File: src/rtl/demux_stream_n_pkg.sv
// Shared constants for the 1-to-N stream demultiplexer: default widths,
// datapath channel indices and route classification.
package demux_stream_n_pkg;

    localparam int DEF_DW   = 8;
    localparam int DEF_N_CH = 8;
    localparam int DEF_SW   = 3;
    localparam int DEF_CW   = 8;

    localparam int MIN_N_CH = 2;
    localparam int MAX_N_CH = 16;

    // Channel indices used by the datapath when wiring the default 8-channel build.
    localparam int CH_ALU0 = 0;
    localparam int CH_ALU1 = 1;
    localparam int CH_MUL  = 2;
    localparam int CH_DIV  = 3;
    localparam int CH_LSU  = 4;
    localparam int CH_BRU  = 5;
    localparam int CH_FPU  = 6;
    localparam int CH_CSR  = 7;

    typedef enum logic [1:0] {
        ROUTE_UNICAST = 2'd0,
        ROUTE_BCAST   = 2'd1,
        ROUTE_DROP    = 2'd2
    } route_e;

    // True when a select of width sw can address every one of n channels.
    function automatic bit sel_covers(input int sw, input int n);
        return (2 ** sw) >= n;
    endfunction

endpackage

File: src/rtl/demux_stream_n_if.sv
// Stream bundle between the distribution logic (master) and the demux (slave):
// one valid/ready input port and N_CH valid/ready output channels.
interface demux_stream_n_if
    import demux_stream_n_pkg::*;
#(
    parameter int DW   = DEF_DW,
    parameter int N_CH = DEF_N_CH,
    parameter int SW   = DEF_SW
);
    logic               in_valid;
    logic               in_ready;
    logic [DW-1:0]      in_data;
    logic [SW-1:0]      in_sel;
    logic               in_bcast;
    logic [N_CH-1:0]    out_valid;
    logic [N_CH-1:0]    out_ready;
    logic [N_CH*DW-1:0] out_data;

    modport master (
        output in_valid, in_data, in_sel, in_bcast, out_ready,
        input  in_ready, out_valid, out_data
    );

    modport slave (
        input  in_valid, in_data, in_sel, in_bcast, out_ready,
        output in_ready, out_valid, out_data
    );

endinterface

File: src/rtl/demux_slot.sv
// One-entry output buffer for a single demux channel: a valid bit plus a data
// register, loadable and drainable in the same cycle.
module demux_slot #(
    parameter int DW = 8
) (
    input  logic          clk,
    input  logic          rst,
    input  logic          load,
    input  logic [DW-1:0] d,
    input  logic          ready,
    output logic          valid,
    output logic [DW-1:0] data,
    output logic          free
);

    // A full slot being drained this cycle can accept a replacement word.
    assign free = !valid || ready;

    // NOTE: the data register is reset along with the valid bit because the
    // downstream ports expect out_data to read zero straight after reset.
    always_ff @(posedge clk or posedge rst) begin
        if (rst) begin
            valid <= 1'b0;
            data  <= '0;
        end else if (load) begin
            valid <= 1'b1;
            data  <= d;
        end else if (valid && ready) begin
            valid <= 1'b0;
        end
    end

endmodule

File: src/rtl/demux_stream_n.sv
// Registered 1-to-N stream demultiplexer with per-channel one-entry buffers,
// all-or-nothing broadcast and sinking of out-of-range selects.
module demux_stream_n
    import demux_stream_n_pkg::*;
#(
    parameter int DW   = DEF_DW,
    parameter int N_CH = DEF_N_CH,
    parameter int SW   = DEF_SW,
    parameter int CW   = DEF_CW
) (
    input  logic            clk,
    input  logic            rst,
    demux_stream_n_if.slave bus,
    output logic            err_drop,
    output logic [CW-1:0]   drop_cnt
);

    if (N_CH < MIN_N_CH || N_CH > MAX_N_CH || !sel_covers(SW, N_CH)) begin : g_bad_params
        $error("demux_stream_n: N_CH must be 2..16 and 2**SW must cover N_CH");
    end

    localparam int N_SEL = 2 ** SW;

    route_e            route;
    logic              accept;
    logic              drop;
    logic [N_CH-1:0]   free;
    logic [N_CH-1:0]   load;
    logic [N_SEL-1:0]  free_pad;
    logic [N_CH-1:0]   slot_valid;
    logic [N_CH*DW-1:0] slot_data;

    always_comb begin
        if (bus.in_bcast) begin
            route = ROUTE_BCAST;
        end else if (32'(bus.in_sel) < N_CH) begin
            route = ROUTE_UNICAST;
        end else begin
            route = ROUTE_DROP;
        end
    end

    // Zero-extend so every select value indexes a defined bit.
    always_comb begin
        free_pad            = '0;
        free_pad[N_CH-1:0]  = free;
    end

    // Readiness never looks at in_valid, only at routing and slot state.
    always_comb begin
        case (route)
            ROUTE_BCAST:   bus.in_ready = &free;
            ROUTE_UNICAST: bus.in_ready = free_pad[bus.in_sel];
            default:       bus.in_ready = 1'b1;
        endcase
    end

    assign accept = bus.in_valid && bus.in_ready;
    assign drop   = accept && (route == ROUTE_DROP);

    always_comb begin
        load = '0;
        for (int k = 0; k < N_CH; k++) begin
            load[k] = accept &&
                      ((route == ROUTE_BCAST) ||
                       ((route == ROUTE_UNICAST) && (bus.in_sel == SW'(k))));
        end
    end

    for (genvar k = 0; k < N_CH; k++) begin : g_slot
        demux_slot #(.DW(DW)) u_slot (
            .clk   (clk),
            .rst   (rst),
            .load  (load[k]),
            .d     (bus.in_data),
            .ready (bus.out_ready[k]),
            .valid (slot_valid[k]),
            .data  (slot_data[k*DW +: DW]),
            .free  (free[k])
        );
    end

    assign bus.out_valid = slot_valid;
    assign bus.out_data  = slot_data;

    // Sunk words raise a one-cycle flag and bump a counter that sticks at all-ones.
    always_ff @(posedge clk or posedge rst) begin
        if (rst) begin
            err_drop <= 1'b0;
            drop_cnt <= '0;
        end else begin
            err_drop <= drop;
            if (drop && (drop_cnt != '1)) begin
                drop_cnt <= drop_cnt + 1'b1;
            end
        end
    end

endmodule
File: src/flat_wrapper.sv
// flat-port wrapper written by rule: the top's interface ports become plain ports
module demux_stream_n_flat import demux_stream_n_pkg::*;
#(
    parameter int DW   = DEF_DW,
    parameter int N_CH = DEF_N_CH,
    parameter int SW   = DEF_SW,
    parameter int CW   = DEF_CW
)
  (clk, rst, err_drop, drop_cnt, bus_in_valid, bus_in_data, bus_in_sel, bus_in_bcast, bus_out_ready, bus_in_ready, bus_out_valid, bus_out_data);
  demux_stream_n_if #(.DW(DW), .N_CH(N_CH), .SW(SW)) bus_i ();
  input  logic clk;
  input  logic rst;
  output logic err_drop;
  output logic [CW-1:0] drop_cnt;
  input wire logic [$bits(bus_i.in_valid)-1:0] bus_in_valid;
  input wire logic [$bits(bus_i.in_data)-1:0] bus_in_data;
  input wire logic [$bits(bus_i.in_sel)-1:0] bus_in_sel;
  input wire logic [$bits(bus_i.in_bcast)-1:0] bus_in_bcast;
  input wire logic [$bits(bus_i.out_ready)-1:0] bus_out_ready;
  output wire logic [$bits(bus_i.in_ready)-1:0] bus_in_ready;
  output wire logic [$bits(bus_i.out_valid)-1:0] bus_out_valid;
  output wire logic [$bits(bus_i.out_data)-1:0] bus_out_data;
  assign bus_i.in_valid = bus_in_valid;
  assign bus_i.in_data = bus_in_data;
  assign bus_i.in_sel = bus_in_sel;
  assign bus_i.in_bcast = bus_in_bcast;
  assign bus_i.out_ready = bus_out_ready;
  assign bus_in_ready = bus_i.in_ready;
  assign bus_out_valid = bus_i.out_valid;
  assign bus_out_data = bus_i.out_data;
  demux_stream_n #(.DW(DW), .N_CH(N_CH), .SW(SW), .CW(CW)) u_core (.clk(clk), .rst(rst), .bus(bus_i), .err_drop(err_drop), .drop_cnt(drop_cnt));
endmodule
File: config.mk
export PLATFORM = ihp-sg13g2
export DESIGN_NAME = demux_stream_n_flat
export DESIGN_NICKNAME = d
export VERILOG_FILES = /design/src/rtl/demux_stream_n_pkg.sv /design/src/rtl/demux_stream_n_if.sv /design/src/rtl/demux_slot.sv /design/src/rtl/demux_stream_n.sv /design/src/flat_wrapper.sv
export SDC_FILE = /design/constraint.sdc
export NUM_CORES = 1
export LEC_CHECK = 0
export BUFFER_PORTS_ARGS = -buffer_cell sg13g2_buf_2
export CAP_MARGIN = 20
export CORE_ASPECT_RATIO = 0.6
export CORE_UTILIZATION = 50
export DETAILED_ROUTE_END_ITERATION = 12
export GPL_ROUTABILITY_DRIVEN = 0
export GPL_TIMING_DRIVEN = 0
export PLACE_DENSITY = 0.83
export SKIP_CTS_REPAIR_TIMING = 1
export SLEW_MARGIN = 20
export SYNTH_ARGS = -nofsm -noshare
export SYNTH_HDL_FRONTEND = slang
export SYNTH_HIERARCHICAL = 1
export SYNTH_SLANG_ARGS = --single-unit
File: constraint.sdc
create_clock -name clk -period 3.7 [get_ports clk]
set_input_delay 0.185 -clock clk [delete_from_list [all_inputs] [get_ports clk]]
set_output_delay 0.185 -clock clk [all_outputs]
set_load 0.05 [all_outputs]
File: ihp-sg13g2_excerpts/config.mk
# From ihp-sg13g2/config.mk (excerpt)
# A value set with ?= is a default, which the design's own settings replace.
export DONT_USE_CELLS += \
sg13g2_lgcp_1 \
sg13g2_sighold \
sg13g2_slgcp_1 \
sg13g2_dfrbp_2
export MIN_ROUTING_LAYER    ?= Metal2
export MAX_ROUTING_LAYER    ?= Metal5
File: ihp-sg13g2_excerpts/tech.lef
# From ihp-sg13g2/lef/sg13g2_tech.lef (excerpt)
LAYER Metal2
  TYPE ROUTING ;
  DIRECTION VERTICAL ;
  PITCH 0.48 ;
  WIDTH 0.20 ;
END Metal2
LAYER Metal3
  TYPE ROUTING ;
  DIRECTION HORIZONTAL ;
  PITCH 0.42 ;
  WIDTH 0.20 ;
END Metal3
LAYER Metal4
  TYPE ROUTING ;
  DIRECTION VERTICAL ;
  PITCH 0.48 ;
  WIDTH 0.20 ;
END Metal4
LAYER Metal5
  TYPE ROUTING ;
  DIRECTION HORIZONTAL ;
  PITCH 0.42 ;
  WIDTH 0.20 ;
END Metal5
# From ihp-sg13g2/lef/sg13g2_stdcell.lef (excerpt)
SITE CoreSite
  CLASS CORE ;
  SIZE 0.48 BY 3.78 ;
END CoreSite
File: ihp-sg13g2_excerpts/setRC.tcl
# From ihp-sg13g2/setRC.tcl (excerpt)
# kohm/um and pF/um, for estimates until the routed wires are extracted.
set_layer_rc -layer Metal2 -resistance 2.53519E-03 -capacitance 1.69121E-04
set_layer_rc -layer Metal3 -resistance 1.54329E-03 -capacitance 1.82832E-04
set_layer_rc -layer Metal4 -resistance 6.31424E-04 -capacitance 1.66454E-04
set_layer_rc -layer Metal5 -resistance 6.84051E-04 -capacitance 8.57431E-05
set_wire_rc -signal -resistance 2.07259E-03 -capacitance 1.73072E-04
set_wire_rc -clock -resistance 2.48603E-03 -capacitance 1.44812E-04
File: ihp-sg13g2_excerpts/cells.lib
/* Excerpt of the cell library that the flow read, with its values unchanged. Cells: for some kinds
   of gate, the type with the most total area after synthesis of the first run. It also covers part
   of the worst setup path after synthesis of the first run. Delay tables are given for some arcs of
   that path, cut to the rows and columns near its slews and loads. Other cells, attributes and
   tables are omitted. */
/* ihp-sg13g2/lib/sg13g2_stdcell_typ_1p20V_25C.lib */
library (sg13g2_stdcell_typ_1p20V_25C) {
  delay_model : table_lookup;
  capacitive_load_unit (1,pf);
  leakage_power_unit : "1pW";
  time_unit : "1ns";
  voltage_unit : "1V";
  input_threshold_pct_fall : 50;
  input_threshold_pct_rise : 50;
  nom_temperature : 25;
  nom_voltage : 1.2;
  output_threshold_pct_fall : 50;
  output_threshold_pct_rise : 50;
  slew_lower_threshold_pct_fall : 20;
  slew_lower_threshold_pct_rise : 20;
  slew_upper_threshold_pct_fall : 80;
  slew_upper_threshold_pct_rise : 80;
  operating_conditions (sg13g2_stdcell_typ_1p20V_25C) {
    process : 1;
    temperature : 25;
    voltage : 1.2;
  }
  lu_table_template (TIMING_DELAY_7x7ds1) {
    variable_1 : input_net_transition;
    variable_2 : total_output_net_capacitance;
  }
  cell (sg13g2_buf_16) {
    area : 45.36;
    cell_leakage_power : 1385.39;
    pin (X) {
      direction : "output";
      function : "A";
      timing () {
        related_pin : "A";
        timing_sense : positive_unate;
        timing_type : combinational;
        cell_rise (TIMING_DELAY_7x7ds1) {
          index_1 ("0.174, 0.3294");
          index_2 ("0.001, 0.3744, 0.624");
          values ( \
            "0.118026, 0.195208, 0.238981", \
            "0.153532, 0.234971, 0.278392" \
          );
        }
      }
    }
    pin (A) {
      direction : "input";
      capacitance : 0.0170499;
      rise_capacitance : 0.0173358;
      fall_capacitance : 0.016764;
    }
  }
  cell (sg13g2_dfrbpq_1) {
    area : 48.9888;
    cell_leakage_power : 510.516;
    pin (Q) {
      direction : "output";
      function : "IQ";
      timing () {
        related_pin : "CLK";
        timing_sense : non_unate;
        timing_type : rising_edge;
        cell_fall (TIMING_DELAY_7x7ds1) {
          index_1 ("0.0186, 0.0966");
          index_2 ("0.0234, 0.039, 0.0648");
          values ( \
            "0.209118, 0.243731, 0.300859", \
            "0.246853, 0.281603, 0.338701" \
          );
        }
      }
    }
    pin (CLK) {
      direction : "input";
      capacitance : 0.00276968;
      rise_capacitance : 0.00296935;
      fall_capacitance : 0.00253673;
    }
    pin (D) {
      direction : "input";
      capacitance : 0.00141962;
      rise_capacitance : 0.00140953;
      fall_capacitance : 0.00142972;
    }
    pin (RESET_B) {
      direction : "input";
      capacitance : 0.00508666;
      rise_capacitance : 0.00509659;
      fall_capacitance : 0.00507838;
    }
    ff (IQ,IQN) {
      clear : "RESET_B'";
      clocked_on : "CLK";
      next_state : "D";
    }
  }
  cell (sg13g2_mux2_1) {
    area : 18.144;
    cell_leakage_power : 246.339;
    pin (X) {
      direction : "output";
      function : "(!S*A0)+(S*A1)";
    }
    pin (A0) {
      direction : "input";
      capacitance : 0.00278055;
      rise_capacitance : 0.00282301;
      fall_capacitance : 0.00273808;
    }
    pin (A1) {
      direction : "input";
      capacitance : 0.00288461;
      rise_capacitance : 0.0029269;
      fall_capacitance : 0.00284232;
    }
    pin (S) {
      direction : "input";
      capacitance : 0.00505031;
      rise_capacitance : 0.00509659;
      fall_capacitance : 0.00500403;
    }
  }
  cell (sg13g2_nand2b_1) {
    area : 9.072;
    cell_leakage_power : 128.618;
    pin (Y) {
      direction : "output";
      function : "!(!A_N*B)";
      timing () {
        related_pin : "B";
        timing_sense : negative_unate;
        timing_type : combinational;
        cell_rise (TIMING_DELAY_7x7ds1) {
          index_1 ("0.0186, 0.0966, 0.174, 0.3294");
          index_2 ("0.001, 0.0234");
          values ( \
            "0.0261567, 0.0904872", \
            "0.0523392, 0.133828", \
            "0.0661732, 0.168479", \
            "0.0846568, 0.222798" \
          );
        }
      }
    }
    pin (A_N) {
      direction : "input";
      capacitance : 0.00224218;
      rise_capacitance : 0.0022721;
      fall_capacitance : 0.00221226;
    }
    pin (B) {
      direction : "input";
      capacitance : 0.00302537;
      rise_capacitance : 0.00314371;
      fall_capacitance : 0.00290704;
    }
  }
  cell (sg13g2_nor2b_1) {
    area : 9.072;
    cell_leakage_power : 130.258;
    pin (Y) {
      direction : "output";
      function : "!(A+!B_N)";
    }
    pin (A) {
      direction : "input";
      capacitance : 0.00292348;
      rise_capacitance : 0.00299738;
      fall_capacitance : 0.00284958;
    }
    pin (B_N) {
      direction : "input";
      capacitance : 0.00226593;
      rise_capacitance : 0.00229613;
      fall_capacitance : 0.00223574;
    }
  }
  cell (sg13g2_nor3_2) {
    area : 16.3296;
    pin (Y) {
      direction : "output";
      function : "!(A+B+C)";
      timing () {
        related_pin : "B";
        timing_sense : negative_unate;
        timing_type : combinational;
        cell_rise (TIMING_DELAY_7x7ds1) {
          index_1 ("0.0966, 0.174");
          index_2 ("0.001, 0.0468, 0.078");
          values ( \
            "0.0892436, 0.298488, 0.43628", \
            "0.103805, 0.324675, 0.46273" \
          );
        }
      }
    }
    pin (A) {
      direction : "input";
      capacitance : 0.00575969;
      rise_capacitance : 0.00569391;
      fall_capacitance : 0.00582547;
    }
    pin (B) {
      direction : "input";
      capacitance : 0.0057518;
      rise_capacitance : 0.00575015;
      fall_capacitance : 0.00575344;
    }
    pin (C) {
      direction : "input";
      capacitance : 0.00557185;
      rise_capacitance : 0.00574315;
      fall_capacitance : 0.00540054;
    }
  }
}
# Word-level counts from Yosys, hierarchy flattened
# Index checks and enable logic that the tools add are counted.
# op_classes
addsub	1
magnitude_cmp	1
n_eq_ne	10
n_mux	20
reduce_logical	62
# ops
cell	count
$logic_and A1 B1 Y1	27
$mux W1	18
$logic_or A1 B1 Y1	16
$reduce_bool A2 Y1	8
$eq A3 B3 Y1 const B	4
$add A8 B1 Y8 const B	1
$logic_not A1 Y1	8
$ne A8 B8 Y1 const B	1
$reduce_and A8 Y1	1
$eq A3 B2 Y1 const B	2
$lt A3 B4 Y1 const B	1
$bmux W1 S3	1
$eq A3 B1 Y1 const B	1
$logic_not A3 Y1	1
$eq A1 B2 Y1 const B	1
$logic_not A2 Y1	1
$pmux W1 S2	1
$eq A1 B1 Y1 const B	1
# totals
register_bits	81
output_inout_bits	82
wordCells	112

# Depth between registers and ports, before layout
# Gate-level depths: netlist of the first run.
# logic_depth
depth_word	8
ltp_mapped	7

# Cells and area by module
# Netlist of the first run, hierarchy kept.
# by_module_without_submodules
module	n_inst	cells_each	area_per_inst_um2	seq_area_each_um2
demux_slot	8	21	655.0	440.9
demux_stream_n	1	54	575.2	0.0

# Least setup slack after synthesis of the first run
# OpenSTA, ideal clock, no wires.
# synth_timing
path_kind	register -> register
from	register u_core.g_slot[5].u_slot.valid
to	register u_core.g_slot[0].u_slot.data[0]
setup_time_ps	123
arrival_time_ps	1212
required_ps	3577
slack_ps	2365
path_stages_with_launch	8
period_less_slack_ps	1335
path_cell_list	dfrbpq_1 > nand2b_1 > nand4_1 > nor3_2 > nand2_1 > o21ai_1 > buf_16 > mux2_1
# synth_via
elab_chain_len	7
word_cells_on_any_way	8
classes_between	mux: 3; reduce/logical: 5
# synth_rtl
element	line_no	rtl
from (decl)	demux_slot.sv:11	output logic valid,
from (signal assigned)	demux_slot.sv:23	valid <= 1'b0;
from (signal assigned)	demux_slot.sv:26	valid <= 1'b1;
from (signal assigned)	demux_slot.sv:29	valid <= 1'b0;
$logic_not A1 Y1 *	demux_slot.sv:17	assign free = !valid || ready;
$logic_or A1 B1 Y1 *	demux_slot.sv:17	
via u_core.free[5]	demux_stream_n.sv:27	logic [N_CH-1:0] free;
$bmux W1 S3	demux_stream_n.sv:53	ROUTE_UNICAST: bus.in_ready = free_pad[bus.in_sel];
$mux W1 (implied by the code)	demux_stream_n.sv:53	
$pmux W1 S2 *	demux_stream_n.sv:51	case (route)
$logic_and A1 B1 Y1 *	demux_stream_n.sv:58	assign accept = bus.in_valid && bus.in_ready;
$logic_and A1 B1 Y1 *	demux_stream_n.sv:64	load[k] = accept &&
via u_core.load[0]	demux_stream_n.sv:28	logic [N_CH-1:0] load;
to (signal assigned)	demux_slot.sv:24	data <= '0;
to (signal assigned)	demux_slot.sv:27	data <= d;
to (decl)	demux_slot.sv:12	output logic [DW-1:0] data,
# Mark *: on every way through the listed nets, which the timed path passes. The rest lies on a longest branch. The select of a mux whose other input is x is not followed.
# A chain may end at the register's enable or synchronous reset.

# Worst setup path after layout of the first run
# layout_timing
from	register u_core.g_slot[4].u_slot.valid
to	register u_core.g_slot[6].u_slot.data[2]
# layout_via
elab_chain_len	7
word_cells_on_any_way	8
classes_between	mux: 3; reduce/logical: 5
# layout_rtl
element	line_no
from (decl)	demux_slot.sv:11
from (signal assigned)	demux_slot.sv:23
from (signal assigned)	demux_slot.sv:26
from (signal assigned)	demux_slot.sv:29
$logic_not A1 Y1 *	demux_slot.sv:17
$logic_or A1 B1 Y1 *	demux_slot.sv:17
via u_core.free[4]	demux_stream_n.sv:27
$bmux W1 S3	demux_stream_n.sv:53
$mux W1 (implied by the code)	demux_stream_n.sv:53
$pmux W1 S2 *	demux_stream_n.sv:51
$logic_and A1 B1 Y1 *	demux_stream_n.sv:58
$logic_and A1 B1 Y1 *	demux_stream_n.sv:64
via u_core.load[6]	demux_stream_n.sv:28
to (signal assigned)	demux_slot.sv:24
to (signal assigned)	demux_slot.sv:27
to (decl)	demux_slot.sv:12
# Marked as above.

# Use of the excerpt's cells after synthesis of the first run
# synth_cell_usage
cell	count	total_area_um2
dfrbpq_1	72	3527.2
mux2_1	66	1197.5
buf_16	9	408.2
nand2b_1	19	172.4
nor2b_1	7	63.5
nor3_2	1	16.3
types not in the excerpt (16)	48	430.0
all cells	222	5815.2

# Slew, load and delay along the worst setup path after synthesis of the first run
# OpenSTA, ideal clock, no wires.
# synth_launch
path_kind	register -> register
launch_clk_at_ns	0.0000
# synth_arcs
cell	arc	edge_in_out	input_slew_ns	output_load_pF	arc_delay_ns
dfrbpq_1	CLK to Q	rise to fall	0.0000	0.0529	0.2655
nand2b_1	B to Y	fall to rise	0.1665	0.0120	0.1140
nand4_1	D to Y	rise to fall	0.0889	0.0058	0.1446
nor3_2	B to Y	fall to rise	0.1088	0.0160	0.1609
nand2_1	B to Y	rise to fall	0.1419	0.0125	0.1272
o21ai_1	B1 to Y	fall to rise	0.0935	0.0173	0.1194
buf_16	A to X	rise to rise	0.2055	0.0430	0.1340
mux2_1	S to X	rise to fall	0.0333	0.0014	0.1462
# synth_path_end
arrival_time_ns	1.2117
required_ns	3.5766
slack_ns	2.3649

==> flow_summary.toml, run 1 <==
[status]
status = "finished with violations"
violated_checks = "fanout limit"

[finish]
final_net_count = 383
final_util_pct = 69.4
most_frequent_standard_cell_in_the_layout_excluding_fill_and_tap_cells = "sg13g2_buf_2"
final_cell_count_no_fill = 366
syn2layout_area_growth_pct = 31.4
top_library_cells_by_usage_in_the_layout_fill_and_taps_aside = "93 x sg13g2_buf_2, 72 x sg13g2_dfrbpq_1, 66 x sg13g2_mux2_1"
insertedDiodeCount = 0
drive_above_1_share_pct = 33.1

[setup_path]
path_class = "reg2reg"
ff2ff_path_depth = 8
cp-start-kind = "flop"
worst_setup_path_end_kind = "flop"
ff2ff_setup_slack_ns = 1.99
r2r_end = "u_core/g_slot[6].u_slot/data[2]"
required_ns = 3.87
r2r_start = "u_core/g_slot[4].u_slot/valid"
worstPathArrival_ns = 1.88
critical_path_peak_fanout = 8

[drt]
length_of_routed_wiring_on_metal2_um = 5730
routed_wire_length_per_instance_um = 31.7
dr_wl_metal3_um = 5810
drt-vias-per-instance = 5.54
wl_metal4_um = 67
postRouteWirelength_um = 11600
drt_drc_violations_left = 0
detailedRoute.firstIterationViolations = 139
routed_via_count = 2027
first_pass_iters = 4
drtAntennaViolNets = 0

[floorplan]
dieArea_sq_mm = 0.0207
start_util_pct = 52.8
dieHeight_um = 119
tap-cell-count = 0
boundaryPins = 105
core.rowCount = 21
fp.dieW_um = 174
fp.coreArea_sq_mm = 0.0110

[sta]
final-setup-viol-count = 0
final_hold_viol_count = 0
drv_fanout = 1
clock_skew_ns = 0.00313
timing_worst_slew_pin_value_ns = 0.245
finalCritPeriodShare_pct = 46.2
timing.setup.tns_ns = 0
drv_slew = 0
highest_clock_rate_mhz = 585
slew-limit-headroom_pct = 90.2
finalCriticalPeriod_ns = 1.71
grt_setup_unrepaired = "false"

[clock_network]
htreeDepth = 4
path_clk_slew_ns = 0.03
insertion_delay_ns = 0.29
cts_root_buffer = "sg13g2_buf_8"
tritoncts = "done"
max-clock-path-buffers = 2
cts_made_buffers = 17
clock-sinks = 72

[power]
worst_ir_drop_on_vdd_mv = 3.01
leakage_nw = 287
power.density_mw_per_mm2 = 511

[synthesis]
synth_area_per_cell_sq_um = 26.2
synth.cell_area_sq_mm = 0.00582
ys_ff_latch = 72
synth.top_cells.by_area = "sg13g2_dfrbpq_1 61%, sg13g2_mux2_1 21%, sg13g2_buf_16 7.0%"
syn-instance-count = 222
netlist.area_leader.share_pct = 60.7
number_of_warnings_printed_during_yosys_synthesis = 12
seq_area_frac_synth_pct = 60.7
ys_types = 22
post_synth_top_area_cell = "sg13g2_dfrbpq_1"

[global_route]
pin_count_of_the_biggest_net_entering_global_routing = 17
grt-ovfl-total = 0
track_usage_pct = 7.86
grt_first_pass_wirelength_um = 17000
antenna_found_initial = 0
number_of_global_route_vias_before_repair = 2286

[placed_design]
buffer_ports.inserted = 93
hpwl_um = 8990
placedCellCount = 341

[job]
max_cap_violations = 0

[worst_hold_path]
whs_path_depth = 3
min-delay-path-class = "in2reg"
worst_hold_path.endpoint = "u_core/g_slot[0].u_slot/valid"
hold_start = "bus_out_ready[0]"
area by class of cell:
type / count / area (sq um)
Fill cell: 473 / 3370
Clock buffer: 17 / 749
Tie cell: 9 / 65.3
Buffer: 19 / 497
Multi-Input combinational cell: 120 / 1730
Inverter: 10 / 54.4
Clock inverter: 8 / 43.5
Timing Repair Buffer: 111 / 974
Sequential cell: 72 / 3530
through the flow:
stage | instance area (sq um) | total power, mW | hold WS (ns) | setup WS, ns
2_1_floorplan | 5870 | 2.61 | 0.314 | 2.36
3_3_place_gp | 6720 | 2.99 | 0.308 | 2.22
3_5_place_dp | 6850 | 3.02 | 0.309 | 1.94
4_1_cts | 7640 | 3.93 | 0.124 | 1.98
5_1_grt | 7640 | 4.04 | 0.133 | 1.85
6_report | 7640 | 3.90 | 0.141 | 1.99
worst max-delay path, stage by stage, from the launching register on:
cell	delay, ns
sg13g2_dfrbpq_1	0.19
sg13g2_nand2b_1	0.10
sg13g2_nand4_1	0.17
sg13g2_nor3_2	0.23
sg13g2_nand2_1	0.19
sg13g2_o21ai_1	0.16
sg13g2_buf_16	0.14
sg13g2_buf_1	0.19
sg13g2_mux2_1	0.22
state kept, by name, indices dropped and copies added, names as in the netlist:
name and flops:
u_core/g_slot.u_slot/data 64, u_core/g_slot.u_slot/valid 8
how the worst max path moves through the flow:
| stage | startpoint | endpoint | slack, ns | cells after the start |
|---|---|---|---|---|
| 2_1_floorplan | u_core/g_slot[5].u_slot/valid | u_core/g_slot[0].u_slot/data[0] | 2.36 | 7 |
| 3_3_place_gp | bus_out_ready[4] | u_core/g_slot[2].u_slot/data[5] | 2.22 | 8 |
| 3_5_place_dp | bus_out_ready[4] | u_core/g_slot[6].u_slot/data[2] | 1.94 | 9 |
| 4_1_cts | u_core/g_slot[4].u_slot/valid | u_core/g_slot[6].u_slot/data[2] | 1.98 | 8 |
| 5_1_grt | u_core/g_slot[4].u_slot/valid | u_core/g_slot[6].u_slot/data[2] | 1.85 | 8 |
| 6_report | u_core/g_slot[4].u_slot/valid | u_core/g_slot[6].u_slot/data[2] | 1.99 | 8 |
cells by family after synthesis:
kind of cell	after synthesis	synth area share, %
buffers and inverters	29	9.49
DFF	72	60.7
AOI/OAI and AO/OA	6	0.936
and+or+nand+nor	47	7.55
other	1	0.125
muxes	67	21.2
synthesized netlist by cell type:
library cell / count
sg13g2_inv_1: 10
sg13g2_nand2b_1: 19
sg13g2_o21ai_1: 5
sg13g2_nor4_1: 2
sg13g2_nor2_1: 1
sg13g2_or4_1: 1
sg13g2_buf_1: 9
sg13g2_buf_16: 9
sg13g2_dfrbpq_1: 72
sg13g2_and2_1: 2
sg13g2_nand2_1: 5
sg13g2_a21oi_1: 1
sg13g2_nor2b_1: 7
sg13g2_or2_1: 1
sg13g2_tielo: 1
sg13g2_nand3_1: 2
sg13g2_nor3_2: 1
sg13g2_mux2_1: 66
sg13g2_buf_8: 1
sg13g2_mux4_1: 1
sg13g2_nand4_1: 4
sg13g2_nor3_1: 2
metal layers:
metal	global-route usage [%]	vias up	share of wire, %
Metal3	14.0	16	50
Metal1	-	1079	-
Metal4	0	0	0.58
Metal5	0	-	0
Metal2	17.9	932	49
power by group:
| part | total, mW | switching [mW] | internal [mW] |
|---|---|---|---|
| Clock | 0.910 | 0.258 | 0.652 |
| Combinational | 1.31 | 0.842 | 0.467 |
| Sequential | 1.68 | 0.129 | 1.55 |
| Total | 3.90 | 1.23 | 2.67 |
No activity file was read; power rests on OpenSTA's default activity.
==> inputs of run 2 (changes only) <==
- CORE_UTILIZATION: 50 -> 47
- PLACE_DENSITY: 0.83 -> 0.82
- clock period: 3.7 -> 1.4 ns (I/O delays scaled with it)
==> flow_summary.toml, run 2 (synthesis gave the netlist of run 1 again) <==
[status]
status = "finished with violations"
violated_checks = "fanout limit"

[setup_path]
worstPathArrival_ns = 1.51
required_ns = 1.57
ff2ff_path_depth = 9
path_class = "reg2reg"
worst_setup_path_end_kind = "flop"
critical_path_peak_fanout = 8
ff2ff_setup_slack_ns = 0.06
cp-start-kind = "flop"

[floorplan]
fp.coreArea_sq_mm = 0.0119
core.rowCount = 22
dieArea_sq_mm = 0.0216
tap-cell-count = 0
boundaryPins = 105
start_util_pct = 48.9
fp.dieW_um = 179
dieHeight_um = 121

[global_route]
track_usage_pct = 7.99
grt_first_pass_wirelength_um = 18100
grt-ovfl-total = 0
antenna_found_initial = 0
number_of_global_route_vias_before_repair = 2369
pin_count_of_the_biggest_net_entering_global_routing = 17

[job]
max_cap_violations = 0

[worst_hold_path]
min-delay-path-class = "in2reg"
whs_path_depth = 3

[finish]
drive_above_1_share_pct = 35.8
final_util_pct = 65.3
largest_register_ffs = 64
top_library_cells_by_usage_in_the_layout_fill_and_taps_aside = "93 x sg13g2_buf_2, 68 x sg13g2_dfrbpq_1, 66 x sg13g2_mux2_1"
most_frequent_standard_cell_in_the_layout_excluding_fill_and_tap_cells = "sg13g2_buf_2"
insertedDiodeCount = 0
seq_area_sq_mm = 0.00353
multi_input_area_sq_mm = 0.00177
top_regs = "u_core/g_slot.u_slot/data (64), u_core/g_slot.u_slot/valid (8)"
syn2layout_area_growth_pct = 33.5
fillerInstances = 533
final_net_count = 400
largest-register = "u_core/g_slot.u_slot/data"

[sta]
finalCriticalPeriod_ns = 1.34
postLayoutSetupSlackWorst_ns = 0.0619
finalCritPeriodShare_pct = 95.6
final_hold_viol_count = 0
slew-limit-headroom_pct = 90.7
drv_fanout = 1
highest_clock_rate_mhz = 747
clock_skew_ns = 0.00648
grt_setup_unrepaired = "true"
timing_worst_slew_pin_value_ns = 0.232
final-setup-viol-count = 0
drv_slew = 0

[clock_network]
max-clock-path-buffers = 2
path_clk_slew_ns = 0.03
insertion_delay_ns = 0.29
tritoncts = "done"
cts_root_buffer = "sg13g2_buf_8"
cts_made_buffers = 17
htreeDepth = 4
clock-sinks = 72

[power]
intPower_mw = 7.09
power.density_mw_per_mm2 = 1340
worst_ir_drop_on_vdd_mv = 10.2
leakage_nw = 337
clkPwrFrac_pct = 23.3
power.share.switching_pct = 31.8
total_power_mw = 10.4
switchingPower_mw = 3.31
power_frac_seq_pct = 43.0
comb_power_share_pct = 33.7

[placed_design]
buffer_ports.inserted = 93
hpwl_um = 9400
placement_stage_worst_setup_slack_ns = -0.280

[drt]
first_pass_iters = 4
drt-vias-per-instance = 5.50
detailedRoute.firstIterationViolations = 101
wl_metal4_um = 125
postRouteWirelength_um = 12400
dr_wl_metal3_um = 6460
drtAntennaViolNets = 0
routed_wire_length_per_instance_um = 32.4
routed_via_count = 2105
drt_drc_violations_left = 0
length_of_routed_wiring_on_metal2_um = 5840
run 2: path summary, 6_finish.rpt:
check	start	to
min in group asynchronous	rst	u_core/g_slot[0].u_slot/valid
max reg2reg	u_core/g_slot[6].u_slot/valid	u_core/g_slot[3].u_slot/data[2]
max in group asynchronous	rst	u_core/g_slot[3].u_slot/data[4]
max	u_core/g_slot[6].u_slot/valid	u_core/g_slot[3].u_slot/data[2]
min	bus_out_ready[1]	u_core/g_slot[1].u_slot/valid
min reg2reg	u_core/g_slot[4].u_slot/data[6]	u_core/g_slot[4].u_slot/data[6]
run 2: area by class of cell:
class                      count  share of cell area [%]
inverter                      10                   0.701
clock buffer                  17                    9.65
tie                            9                   0.841
clock inverter                 8                   0.561
buffer                        14                    3.48
timing repair buffer         133                    16.5
sequential                    72                    45.5
multi-input combinational    120                    22.7
run 2: critical path, stage by stage, from the launching register on:
cell	delay (ns)
sg13g2_dfrbpq_2	0.19
sg13g2_nand2b_2	0.05
sg13g2_nand4_1	0.16
sg13g2_nor3_2	0.19
sg13g2_buf_1	0.12
sg13g2_buf_1	0.07
sg13g2_nand2b_1	0.06
sg13g2_and2_2	0.13
sg13g2_buf_8	0.09
sg13g2_mux2_1	0.16
run 2: routing by layer:
| layer | part of all wire [%] | track usage (%) | vias to the layer above |
|---|---|---|---|
| Metal5 | 0 | 0 | - |
| Metal4 | 1.0 | 0 | 0 |
| Metal3 | 52 | 14.4 | 31 |
| Metal2 | 47 | 17.9 | 959 |
| Metal1 | - | - | 1115 |
run 2: power by group through the flow:
stage               clock network (mW)  logic (mW)  registers, mW
floorplan                            0       0.914           5.98
global placement                     0        3.45           4.44
detailed placement                   0        3.51           4.47
CTS                               2.45        3.51           4.47
global route                      2.55        3.67           4.56
finish                            2.42        3.50           4.48
run 2: through the flow:
stage	setup TNS [ns]	hold WS, ns	std cells	instance area (sq um)
3_3_place_gp	0	0.307	323	6720
4_1_cts	-13.51	0.00259	366	7640
5_1_grt	-0.268	0.0177	383	7760
2_1_floorplan	0	0.199	230	5870
6_report	0	0.0237	383	7760
3_5_place_dp	-12.49	0.309	341	6850
==> inputs of run 3 (changes only) <==
==> constraint.sdc (replaced) <==
create_clock -name clk -period 1.4 [get_ports clk]
set_input_delay 0.28 -clock clk [delete_from_list [all_inputs] [get_ports clk]]
set_output_delay 0.28 -clock clk [all_outputs]
set_load 0.05 [all_outputs]
==> flow_summary.toml, run 3 (synthesis gave the netlist of run 1 again) <==
[global_route]
grt_first_pass_wirelength_um = 18100
number_of_global_route_vias_before_repair = 2369
pin_count_of_the_biggest_net_entering_global_routing = 17
antenna_found_initial = 0
grt-ovfl-total = 0
track_usage_pct = 7.99

[worst_hold_path]
worst_hold_path.endpoint = "u_core/g_slot[1].u_slot/valid"
whs_path_depth = 3
min-delay-path-class = "in2reg"
hold_start = "bus_out_ready[1]"

[floorplan]
start_util_pct = 48.9
dieArea_sq_mm = 0.0216
fp.dieW_um = 179
core.rowCount = 22
dieHeight_um = 121
boundaryPins = 105
fp.coreArea_sq_mm = 0.0119
tap-cell-count = 0

[finish]
insertedDiodeCount = 0
post_layout_inst_area_sq_mm = 0.00784
top_library_cells_by_usage_in_the_layout_fill_and_taps_aside = "92 x sg13g2_buf_2, 69 x sg13g2_dfrbpq_1, 66 x sg13g2_mux2_1"
top_regs = "u_core/g_slot.u_slot/data (64), u_core/g_slot.u_slot/valid (8)"
syn2layout_area_growth_pct = 34.8
fillerInstances = 532
final_util_pct = 65.9
largest-register = "u_core/g_slot.u_slot/data"
largest_register_ffs = 64
most_frequent_standard_cell_in_the_layout_excluding_fill_and_tap_cells = "sg13g2_buf_2"
drive_above_1_share_pct = 37.1
final_net_count = 402

[sta]
slew-limit-headroom_pct = 90.5
timing.setup.tns_ns = -0.0191
highest_clock_rate_mhz = 705
timing_worst_slew_pin_value_ns = 0.238
final-setup-viol-count = 1
postLayoutSetupSlackWorst_ns = -0.0191
drv_fanout = 1
grt_setup_unrepaired = "true"
finalCritPeriodShare_pct = 101
final_hold_viol_count = 0
finalCriticalPeriod_ns = 1.42
drv_slew = 0
clock_skew_ns = 0.00609

[drt]
drtAntennaViolNets = 0
length_of_routed_wiring_on_metal2_um = 5930
routed_wire_length_per_instance_um = 32.3
drt_drc_violations_left = 0
dr_wl_metal3_um = 6490
detailedRoute.firstIterationViolations = 114
postRouteWirelength_um = 12500
drt-vias-per-instance = 5.43
wl_metal4_um = 28
first_pass_iters = 4
routed_via_count = 2090

[setup_path]
critical_path_buf_inv_count = 3
worstPathArrival_ns = 1.14
ff2ff_setup_slack_ns = 0.08
r2r_start = "u_core/g_slot[6].u_slot/valid"
critical-path-max-stage-delay_ns = 0.29
ff2ff_path_depth = 9
crit_path_cell_trace = "buf_16 > buf_1 > mux4_1 > nor2b_1 > nor4_2 > or2_1 > buf_8"
r2r_end = "u_core/g_slot[7].u_slot/data[0]"
required_ns = 1.12
worst_path_dominant_cell_family = "buffers and inverters"
crit_path_top_delay_cell = "sg13g2_mux4_1"
worst_setup_path_end_kind = "output port"
critical_path_peak_fanout = 8
worst_setup_path_startpoint = "bus_in_sel[0]"
path_class = "in2out"
cp-start-kind = "input pin"

[clock_network]
htreeDepth = 4
clock-sinks = 72
cts_made_buffers = 17
tritoncts = "done"
cts_root_buffer = "sg13g2_buf_8"
path_clk_slew_ns = 0.03
max-clock-path-buffers = 2
insertion_delay_ns = 0.29

[placed_design]
placed_area_sq_mm = 0.00685
hpwl_um = 9400
buffer_ports.inserted = 93

[status]
status = "finished with violations"
violated_checks = "fanout limit, setup timing"

[power]
power.density_mw_per_mm2 = 1330
worst_ir_drop_on_vdd_mv = 10.2
leakage_nw = 332

[job]
max_cap_violations = 0
run 3: worst register-to-register path, stage by stage (launching register included):
cell	delay (ns)
sg13g2_dfrbpq_2	0.19
sg13g2_nand2b_2	0.06
sg13g2_nand4_1	0.16
sg13g2_nor3_2	0.18
sg13g2_buf_1	0.11
sg13g2_buf_1	0.06
sg13g2_nand2b_1	0.06
sg13g2_and2_2	0.13
sg13g2_buf_8	0.10
sg13g2_mux2_1	0.16
run 3: worst max path at each step:
| stage | end | depth (start not counted) |
|---|---|---|
| floorplan | u_core/g_slot[0].u_slot/data[0] | 7 |
| global placement | u_core/g_slot[0].u_slot/data[0] | 8 |
| detailed placement | u_core/g_slot[4].u_slot/data[2] | 9 |
| CTS | u_core/g_slot[4].u_slot/data[0] | 8 |
| global route | bus_in_ready | 7 |
| finish | bus_in_ready | 7 |
run 3: metal layers:
metal	part of all wire [%]	track usage, %	vias up
Metal2	48	17.9	961
Metal3	52	14.4	8
Metal1	-	-	1121
Metal4	0.22	0	0
Metal5	0	0	-
run 3: area by class of cell:
| type | instances | area (sq um) | area share [%] |
|---|---|---|---|
| plain buffers | 14 | 270 | 3.45 |
| clock buffers | 17 | 749 | 9.56 |
| clock inverters | 8 | 43.5 | 0.556 |
| inverters | 10 | 54.4 | 0.694 |
| multi-input cells | 120 | 1810 | 23.1 |
| flip-flops and latches | 72 | 3530 | 45.1 |
| tie cells | 9 | 65.3 | 0.833 |
| repair buffers | 135 | 1310 | 16.7 |
run 3: power by group:
group	switching, mW	internal, mW
clock network	0.698	1.72
logic	2.26	1.27
registers	0.360	4.11
total	3.32	7.11
run 3: metrics by stage:
stage	total power, mW	instances	hold WS [ns]	setup WS [ns]
2_1_floorplan	6.90	230	0.409	0.0649
3_3_place_gp	7.89	323	0.307	-0.161
3_5_place_dp	7.99	341	0.309	-0.466
4_1_cts	10.4	366	0.213	-0.300
5_1_grt	10.8	385	0.202	-0.0592
6_report	10.4	385	0.216	-0.0191
